File: config.mk
export PLATFORM = ihp-sg13g2
export DESIGN_NAME = clock_div_prog_flat
export DESIGN_NICKNAME = d
export VERILOG_FILES = /design/src/rtl/clk_div_pkg.sv /design/src/rtl/clock_div_prog_if.sv /design/src/rtl/clk_div_duty_fix.sv /design/src/rtl/clock_div_prog.sv /design/src/flat_wrapper.sv
export SDC_FILE = /design/constraint.sdc
export NUM_CORES = 1
export LEC_CHECK = 0
export ABC_AREA = 1
export BUFFER_PORTS_ARGS = -buffer_cell sg13g2_buf_2
export CORE_MARGIN = 20
export CORE_UTILIZATION = 54
export CTS_BUF_LIST = sg13g2_buf_8
export DETAILED_ROUTE_END_ITERATION = 6
export GPL_ROUTABILITY_DRIVEN = 0
export GPL_TIMING_DRIVEN = 0
export HOLD_SLACK_MARGIN = 0.15
export MAX_ROUTING_LAYER = Metal4
export PLACE_DENSITY_LB_ADDON = 0.12
export SYNTH_ARGS = -nofsm -noshare
export SYNTH_HDL_FRONTEND = slang
export SYNTH_SLANG_ARGS = --single-unit
export TNS_END_PERCENT = 5
File: constraint.sdc
create_clock -name clkIn -period 1.8 [get_ports clkIn]
set_clock_uncertainty 0.2 [all_clocks]
set_input_delay 0 -clock clkIn [delete_from_list [all_inputs] [get_ports clkIn]]
set_output_delay 0 -clock clkIn [all_outputs]
set_load 0.01 [all_outputs]
File: src/rtl/clk_div_pkg.sv
// rtl/clk_div_pkg.sv - shared constants and divisor type for the programmable clock divider
package clk_div_pkg;

    localparam int DIV_W_DEFAULT = 8;
    localparam int MIN_DIV       = 2;
    localparam int DEFAULT_DIV   = 4;

    typedef logic [DIV_W_DEFAULT-1:0] div_t;

endpackage

File: src/rtl/clock_div_prog_if.sv
// rtl/clock_div_prog_if.sv - control/status bundle of clock_div_prog (driver = master, divider = slave)
interface clock_div_prog_if #(
    parameter int DIV_W = clk_div_pkg::DIV_W_DEFAULT
);
    logic             enable;
    logic [DIV_W-1:0] div_in;
    logic             load;
    logic             clkDiv;
    logic             tick;
    logic             load_ack;
    logic             load_err;

    modport master (
        output enable, div_in, load,
        input  clkDiv, tick, load_ack, load_err
    );

    modport slave (
        input  enable, div_in, load,
        output clkDiv, tick, load_ack, load_err
    );
endinterface

File: src/rtl/clk_div_duty_fix.sv
// rtl/clk_div_duty_fix.sv - negedge stretch of the divided clock for 50% duty at odd divisors
module clk_div_duty_fix (
    input  logic clkIn,
    input  logic reset,
    input  logic clk_pos,
    input  logic odd,
    output logic clk_out
);
    logic clk_neg;

    always_ff @(negedge clkIn or posedge reset) begin
        if (reset) begin
            clk_neg <= 1'b0;
        end else begin
            clk_neg <= clk_pos;
        end
    end

    // Half-cycle extension only for odd divisors; even divisors already have exact duty.
    assign clk_out = clk_pos | (clk_neg & odd);
endmodule

File: src/rtl/clock_div_prog.sv
// rtl/clock_div_prog.sv - runtime-programmable integer clock divider; CLKDIV_ODD_DUTY50_EN adds 50% duty at odd divisors
module clock_div_prog #(
    parameter int DIV_W       = clk_div_pkg::DIV_W_DEFAULT,
    parameter int DEFAULT_DIV = clk_div_pkg::DEFAULT_DIV
) (
    input  logic                    clkIn,
    input  logic                    reset,
    clock_div_prog_if.slave         bus
);
    import clk_div_pkg::*;

    logic [DIV_W-1:0] div_act;
    logic [DIV_W-1:0] div_pend;
    logic             pend_v;
    logic [DIV_W-1:0] cnt;
    logic [DIV_W-1:0] cnt_nx;
    logic             run;
    logic             clk_q;
    logic             tick_q;
    logic             ack_q;
    logic             err_q;
    logic             load_ok;
    logic             boundary;

    always_comb begin
        cnt_nx = cnt + DIV_W'(1);
        if (!run || cnt == div_act - DIV_W'(1)) begin
            cnt_nx = '0;
        end
    end

    assign load_ok  = bus.load && (bus.div_in >= DIV_W'(MIN_DIV));
    // Disabling counts as a boundary so a pending divisor is never stranded.
    assign boundary = !bus.enable || (cnt_nx == '0);

    always_ff @(posedge clkIn or posedge reset) begin
        if (reset) begin
            div_act  <= DIV_W'(DEFAULT_DIV);
            div_pend <= '0;
            pend_v   <= 1'b0;
            cnt      <= '0;
            run      <= 1'b0;
            clk_q    <= 1'b0;
            tick_q   <= 1'b0;
            ack_q    <= 1'b0;
            err_q    <= 1'b0;
        end else begin
            err_q <= bus.load && !load_ok;
            ack_q <= 1'b0;
            if (boundary && pend_v) begin
                div_act <= div_pend;
                pend_v  <= 1'b0;
                ack_q   <= 1'b1;
            end
            // Placed after the apply so a load on a wrap edge stays pending for the next boundary.
            if (load_ok) begin
                div_pend <= bus.div_in;
                pend_v   <= 1'b1;
            end
            if (bus.enable) begin
                cnt    <= cnt_nx;
                run    <= 1'b1;
                clk_q  <= cnt_nx < (div_act >> 1);
                tick_q <= cnt_nx == '0;
            end else begin
                cnt    <= '0;
                run    <= 1'b0;
                clk_q  <= 1'b0;
                tick_q <= 1'b0;
            end
        end
    end

`ifdef CLKDIV_ODD_DUTY50_EN
    clk_div_duty_fix u_duty_fix (
        .clkIn   (clkIn),
        .reset   (reset),
        .clk_pos (clk_q),
        .odd     (div_act[0]),
        .clk_out (bus.clkDiv)
    );
`else
    assign bus.clkDiv = clk_q;
`endif

    assign bus.tick     = tick_q;
    assign bus.load_ack = ack_q;
    assign bus.load_err = err_q;
endmodule
File: src/flat_wrapper.sv
// flat-port wrapper written by rule: the top's interface ports become plain ports
module clock_div_prog_flat import clk_div_pkg::*;
#(
    parameter int DIV_W       = clk_div_pkg::DIV_W_DEFAULT,
    parameter int DEFAULT_DIV = clk_div_pkg::DEFAULT_DIV
)
  (clkIn, reset, bus_enable, bus_div_in, bus_load, bus_clkDiv, bus_tick, bus_load_ack, bus_load_err);
  clock_div_prog_if #(.DIV_W(DIV_W)) bus_i ();
  input  logic clkIn;
  input  logic reset;
  input wire logic [$bits(bus_i.enable)-1:0] bus_enable;
  input wire logic [$bits(bus_i.div_in)-1:0] bus_div_in;
  input wire logic [$bits(bus_i.load)-1:0] bus_load;
  output wire logic [$bits(bus_i.clkDiv)-1:0] bus_clkDiv;
  output wire logic [$bits(bus_i.tick)-1:0] bus_tick;
  output wire logic [$bits(bus_i.load_ack)-1:0] bus_load_ack;
  output wire logic [$bits(bus_i.load_err)-1:0] bus_load_err;
  assign bus_i.enable = bus_enable;
  assign bus_i.div_in = bus_div_in;
  assign bus_i.load = bus_load;
  assign bus_clkDiv = bus_i.clkDiv;
  assign bus_tick = bus_i.tick;
  assign bus_load_ack = bus_i.load_ack;
  assign bus_load_err = bus_i.load_err;
  clock_div_prog #(.DIV_W(DIV_W), .DEFAULT_DIV(DEFAULT_DIV)) u_core (.clkIn(clkIn), .reset(reset), .bus(bus_i));
endmodule
==> qor.yml, run 1 <==
status:
  status: "complete, but fails checks"
  violations: "negative setup slack"
layout:
  biggestRegsByFlops: "u_core.cnt (8), u_core.div_act (8), u_core.div_pend (8)"
  layout_commonest_cell: "nand2_1"
  final_area_um2: 4140
  syn2layout_area_growth_pct: 46.2
  drive_gt1_share_pct: 22.3
  diodes: 0
  nNetsFinal: 290
  seq_area_um2: 1470
  fin_cells: 278
  final_cell_mix: "36 x nand2_1, 35 x dlygate4sd3_1, 28 x inv_1, 28 x dfrbpq_1, 19 x nor2_1"
  final.fill_count: 140
  multi_input_area_um2: 1280
setup_path:
  worstReg2RegEnd: "u_core.div_act[4]$_DFFE_PP0P_"
  crit_path_end_kind: "register"
  cp-start-kind: "register"
  rr_worst_depth: 19
  crit_arrival_ns: 2.00
  path_class: "register to register"
  crit_end: "u_core.div_act[4]$_DFFE_PP0P_"
  r2r_setup_slack_ns: -0.37
  startpoint: "u_core.div_act[1]$_DFFE_PP0P_"
  required_ns: 1.63
  r2r-start: "u_core.div_act[1]$_DFFE_PP0P_"
  cp_max_fo: 8
detailed_routing:
  postRouteAntennaNets: 0
  drt_iter0_markers: 188
  firstDrtPassIters: 4
  vias_per_cell: 6.33
  top_layer_used: "Metal4"
  metal2_length_um: 3920
  avgRoutedWirePerCell_um: 27.0
  vias: 1759
  routed_wl_um: 7520
  metal3WireLength_um: 2680
  drcViolationCount: 0
  wl_metal4_um: 922
place:
  port_buffers: 15
  place_area_um2: 3020
  dp_hpwl_um: 3540
  dp_cells: 214
sta:
  setup_slack_ns: -0.373
  drv_fanout: 0
  maxSlewViolCount: 0
  tightest_slew_ns: 0.247
  timing.setup.tns_ns: -3.89
  slew_headroom_pct: 90.1
  setup_viol: 12
  grt_setup_unrepaired: "yes"
  post-route-period-util_pct: 121
  finalCriticalPeriod_ns: 2.17
  fmax_ghz: 0.460
  finalHoldViolCount: 0
floorplanning:
  io_pins: 16
  dieHeight_um: 112
  core_area_um2: 4900
  tap_cells: 0
  dieArea_um2: 12600
  num_rows: 18
  die_w_um: 112
  start_util_pct: 57.7
logic_synthesis:
  syn_avg_cell_area_um2: 14.7
  ys_ff_latch: 30
  synth_compound_area_share_pct: 6.86
  ys_seq_area_share_pct: 52.0
  syn_area_um2: 2830
  synthMuxAreaShare_pct: 0.641
  synth-simple-area-share_pct: 28.4
  synth_xor_area_share_pct: 5.64
  ys_types: 23
  synth_comb_area_leader: "simple AND/OR/NAND/NOR gates"
  synth_fp_nets: 204
  synthCells: 192
  synth_warnings: 1
grt:
  grt_usage_pct: 11.9
  grt_pass1_wl_um: 11600
  grt_start_max_net_pins: 9
  gr-total-overflow: 0
  antenna_found_initial: 0
  grt_pass1_vias: 1719
cts:
  cts.sink_count: 30
  clk_pin_slew_ns: 0.03
  htreeDepth: 3
  tritoncts: "built"
  clkLatencyLatePin_ns: 0.16
  cts_buffers: 9
  clockBufferDepth: 2
  cts-root-buf: "buf_8"
power_and_ir_drop:
  leakagePower_nw: 95.0
  powerDensity_nw_per_um2: 460
  vdd_drop_max_v: 0.00381
min_path:
  hold_class: "register to register"
job:
  drv_cap: 0
[cell families after synthesis]
group                  after synthesis
buffers and inverters               30
AND/OR/NAND/NOR                     99
AO/OA/AOI/OAI                       21
flip-flops                          30
XOR/XNOR                            11
multiplexers                         1
[layout make-up]
type | instances | area share, %
Sequential cell | 30 | 35.6
Multi-Input combinational cell | 132 | 30.8
Timing Repair Buffer | 75 | 23.6
Clock buffer | 9 | 5.13
Inverter | 28 | 3.77
Buffer | 2 | 0.746
Clock inverter | 2 | 0.263
[metrics by stage]
step / setup WS, ns / total power (W) / hold WS (ns) / utilization [%]
after detailed placement: -0.576 / 0.00117 / -0.0724 / 61.6
after CTS: -0.206 / 0.00184 / 0.109 / 83.5
after global placement: -0.308 / 0.00116 / -0.0748 / 60.5
after global routing: -0.536 / 0.00196 / 0.160 / 84.4
after floorplan: -0.0544 / 0.00112 / -0.168 / -
final: -0.373 / 0.00190 / 0.149 / 84.4
[routing by layer]
metal | up-vias | GRT usage [%]
Metal1 | 798 | -
Metal2 | 815 | 24.6
Metal3 | 146 | 10.7
Metal4 | 0 | 0.739
Metal5 | - | -
[worst min path at each step]
| stage | startpoint | to | slack, ns | cells past startpoint |
|---|---|---|---|---|
| after floorplan | bus_enable | u_core.run$_DFF_PP0_ | -0.17 | 0 |
| after global placement | bus_enable | u_core.run$_DFF_PP0_ | -0.07 | 1 |
| after detailed placement | bus_enable | u_core.run$_DFF_PP0_ | -0.07 | 1 |
| after CTS | u_core.div_pend[4]$_DFFE_PP0P_ | u_core.div_act[4]$_DFFE_PP0P_ | 0.11 | 2 |
| after global routing | u_core.div_pend[4]$_DFFE_PP0P_ | u_core.div_act[4]$_DFFE_PP0P_ | 0.16 | 2 |
| final | u_core.div_pend[4]$_DFFE_PP0P_ | u_core.div_act[4]$_DFFE_PP0P_ | 0.15 | 2 |
[synthesized netlist by cell type (all sizes together)]
| cell | instances | share of area (%) |
|---|---|---|
| nand4 | 1 | 0.38 |
| nor2 | 26 | 7.1 |
| nor2b | 5 | 1.6 |
| nand2 | 47 | 13 |
| nor4 | 1 | 0.38 |
| buf | 2 | 1.1 |
| nand3 | 9 | 2.9 |
| or4 | 1 | 0.51 |
| nand3b | 1 | 0.45 |
| o21ai | 17 | 5.5 |
| nand2b | 2 | 0.64 |
| xor2 | 3 | 1.5 |
| a22oi | 2 | 0.77 |
| and2 | 2 | 0.64 |
| dfrbpq | 30 | 52 |
| nor3 | 4 | 1.3 |
| a21oi | 2 | 0.64 |
| inv | 28 | 5.4 |
| xnor2 | 8 | 4.1 |
| mux2 | 1 | 0.64 |
[what timing repair did]
item / in CTS / in global routing
hold endpoints to repair: 32 / 0
setup endpoints to repair: 12 / 20
setup buffers: 14 / 2
hold buffers: 39 / 0
pin swaps: 14 / 10
resized for setup: 25 / 13
[critical path, stage by stage, from the launching register on]
cell and delay (ns):
dfrbpq_2 0.19, nor2_2 0.11, buf_8 0.11, nand4_1 0.15, buf_1 0.12, nand2_1 0.05
xnor2_1 0.09, nand2_1 0.08, nor2_2 0.07, nand2_2 0.06, nand2_2 0.09, nor2b_2 0.05
inv_1 0.06, o21ai_1 0.05, nand3b_1 0.15, nand2_2 0.06, nand2_2 0.06, buf_8 0.09
buf_16 0.07, o21ai_1 0.10
[power breakdown]
| group | total, W | internal (W) | switching, W |
|---|---|---|---|
| Sequential | 0.000996 | 0.000965 | 0.0000303 |
| Clock | 0.000576 | 0.000369 | 0.000206 |
| Combinational | 0.000331 | 0.000173 | 0.000157 |
| Total | 0.00190 | 0.00151 | 0.000394 |
Power figures use the tool's default switching activity.
==> run 2: changes to the inputs <==
--- a/config.mk
+++ b/config.mk
@@ -8,7 +8,7 @@
 export ABC_AREA = 1
 export BUFFER_PORTS_ARGS = -buffer_cell sg13g2_buf_2
 export CORE_MARGIN = 20
-export CORE_UTILIZATION = 54
+export CORE_UTILIZATION = 60
 export CTS_BUF_LIST = sg13g2_buf_8
 export DETAILED_ROUTE_END_ITERATION = 6
 export GPL_ROUTABILITY_DRIVEN = 0
==> constraint.sdc (replaced) <==
create_clock -name clkIn -period 2.4 [get_ports clkIn]
set_clock_uncertainty 0.2 [all_clocks]
set_input_delay 0 -clock clkIn [delete_from_list [all_inputs] [get_ports clkIn]]
set_output_delay 0 -clock clkIn [all_outputs]
set_load 0.01 [all_outputs]
==> qor.yml, run 2 (same netlist as run 1, synthesis figures left out) <==
setup_path:
  slowest_stage: "nand3_1"
  required_ns: 2.23
  slowest_delay_ns: 0.22
  path_cells: "nor2_2, nand3_1, nor2_2, nand2_2, nand2_1, nand2_1, nand2_1, nand2_1, nor2b_1, nand2_2, nand2_2, nor2b_2, inv_2, o21ai_1, nand3b_1, nand2_2, nand2_2, buf_8, buf_1, buf_1, o21ai_1"
  cp_common_cell: "nand2_2"
  crit_arrival_ns: 2.45
  crit_end: "u_core.div_act[5]$_DFFE_PP0P_"
  path_class: "register to register"
  rr_worst_depth: 21
  cp_max_fo: 6
  crit_path_end_kind: "register"
  r2r_setup_slack_ns: -0.22
  r2r-start: "u_core.div_act[0]$_DFFE_PP0P_"
  startpoint: "u_core.div_act[0]$_DFFE_PP0P_"
  cp-start-kind: "register"
  worstReg2RegEnd: "u_core.div_act[5]$_DFFE_PP0P_"
detailed_routing:
  routed_wl_um: 10400
  avgRoutedWirePerCell_um: 36.2
  metal2_length_um: 4390
  postRouteAntennaNets: 0
  drcViolationCount: 0
  firstDrtPassIters: 7
  metal3WireLength_um: 3620
  drt_iter0_markers: 319
  vias: 2067
  vias_per_cell: 7.18
  top_layer_used: "Metal4"
  wl_metal4_um: 2420
place:
  dp_slack_ns: 0.00931
  port_buffers: 15
  dp_cells: 215
  dp_hpwl_um: 3560
layout:
  utilization_pct: 94.9
  final_cell_mix: "41 x nand2_1, 40 x dlygate4sd3_1, 28 x inv_1, 28 x dfrbpq_1, 27 x buf_1"
  diodes: 0
  fin_cells: 288
  layout_commonest_cell: "nand2_1"
  drive_gt1_share_pct: 17.4
  syn2layout_area_growth_pct: 47.0
  biggestRegsByFlops: "u_core.cnt (8), u_core.div_act (8), u_core.div_pend (8)"
  nNetsFinal: 300
grt:
  grt_start_max_net_pins: 9
  grt_usage_pct: 14.0
  gr-total-overflow: 0
  antenna_found_initial: 0
  grt_pass1_vias: 1731
  grt_pass1_wl_um: 12700
floorplanning:
  start_util_pct: 64.6
  die_w_um: 109
  dieHeight_um: 109
  tap_cells: 0
  dieArea_um2: 11800
  io_pins: 16
  core_area_um2: 4380
  num_rows: 17
sta:
  post-route-period-util_pct: 109
  finalCriticalPeriod_ns: 2.62
  slew_headroom_pct: 87.7
  maxSlewViolCount: 0
  timing.hold.ws_ns: 0.205
  timing.setup.tns_ns: -1.86
  drv_fanout: 0
  setup_slack_ns: -0.215
  tightest_slew_ns: 0.308
  fmax_ghz: 0.382
  setup_viol: 11
  finalHoldViolCount: 0
  grt_setup_unrepaired: "yes"
cts:
  cts.sink_count: 30
  clk_pin_slew_ns: 0.03
  cts-root-buf: "buf_8"
  clockBufferDepth: 2
  htreeDepth: 3
  cts_buffers: 9
  tritoncts: "built"
  clkLatencyLatePin_ns: 0.17
status:
  violations: "negative setup slack"
  status: "complete, but fails checks"
min_path:
  hold_class: "register to register"
power_and_ir_drop:
  powerDensity_nw_per_um2: 356
  vdd_drop_max_v: 0.00655
  leakagePower_nw: 65.1
job:
  drv_cap: 0
==> run 2: power breakdown <==
group	switching, W	internal (W)
combinational	0.000141	0.000132
sequential	0.0000268	0.000724
clock	0.000178	0.000278
total	0.000346	0.00113
==> run 2: worst min-delay path by stage <==
stage,to,startpoint,slack [ns],cells past startpoint
after floorplan,u_core.run$_DFF_PP0_,bus_enable,-0.17,0
after global placement,u_core.run$_DFF_PP0_,bus_enable,-0.08,1
after detailed placement,u_core.run$_DFF_PP0_,bus_enable,-0.08,1
after CTS,u_core.cnt[0]$_DFF_PP0_,u_core.run$_DFF_PP0_,0.16,2
after global routing,u_core.div_act[7]$_DFFE_PP0P_,u_core.div_act[7]$_DFFE_PP0P_,0.22,2
final,u_core.div_act[7]$_DFFE_PP0P_,u_core.div_act[7]$_DFFE_PP0P_,0.20,2
==> run 2: routing by layer <==
metal,vias to the layer above,GRT usage [%]
Metal5,-,-
Metal4,0,1.85
Metal3,290,11.9
Metal2,960,28.8
Metal1,817,-
==> run 2: critical path: cells and delay by family, from the launching register on <==
family / cells / cell delay [ns]
AND/OR/NAND/NOR: 15 / 1.58
flip-flops: 1 / 0.20
buffers and inverters: 4 / 0.31
AO/OA/AOI/OAI: 2 / 0.19
==> run 2: timing repair <==
| action | CTS | global route |
|---|---|---|
| pin swaps | 0 | 9 |
| cloned | 0 | 0 |
| setup buffers | 0 | 22 |
| gates resized for setup | 1 | 18 |
| endpoints found under the hold margin | 32 | 0 |
| endpoints found under the setup margin | 1 | 11 |
| hold buffers | 40 | 0 |
==> run 2: metrics by stage <==
stage               power, W  area [um^2]
CTS                  0.00136         3900
detailed placement  0.000880         3020
finish               0.00148         4160
floorplan           0.000840         2830
global placement    0.000869         2960
global route         0.00150         4160
==> run 2: cell type report <==
class	instances	area [um^2]
Buffer	2	30.8
Clock buffer	9	212
Clock inverter	2	10.9
Fill cell	72	223
Inverter	28	156
Multi-Input combinational cell	132	1220
Sequential cell	30	1470
Timing Repair Buffer	85	1050
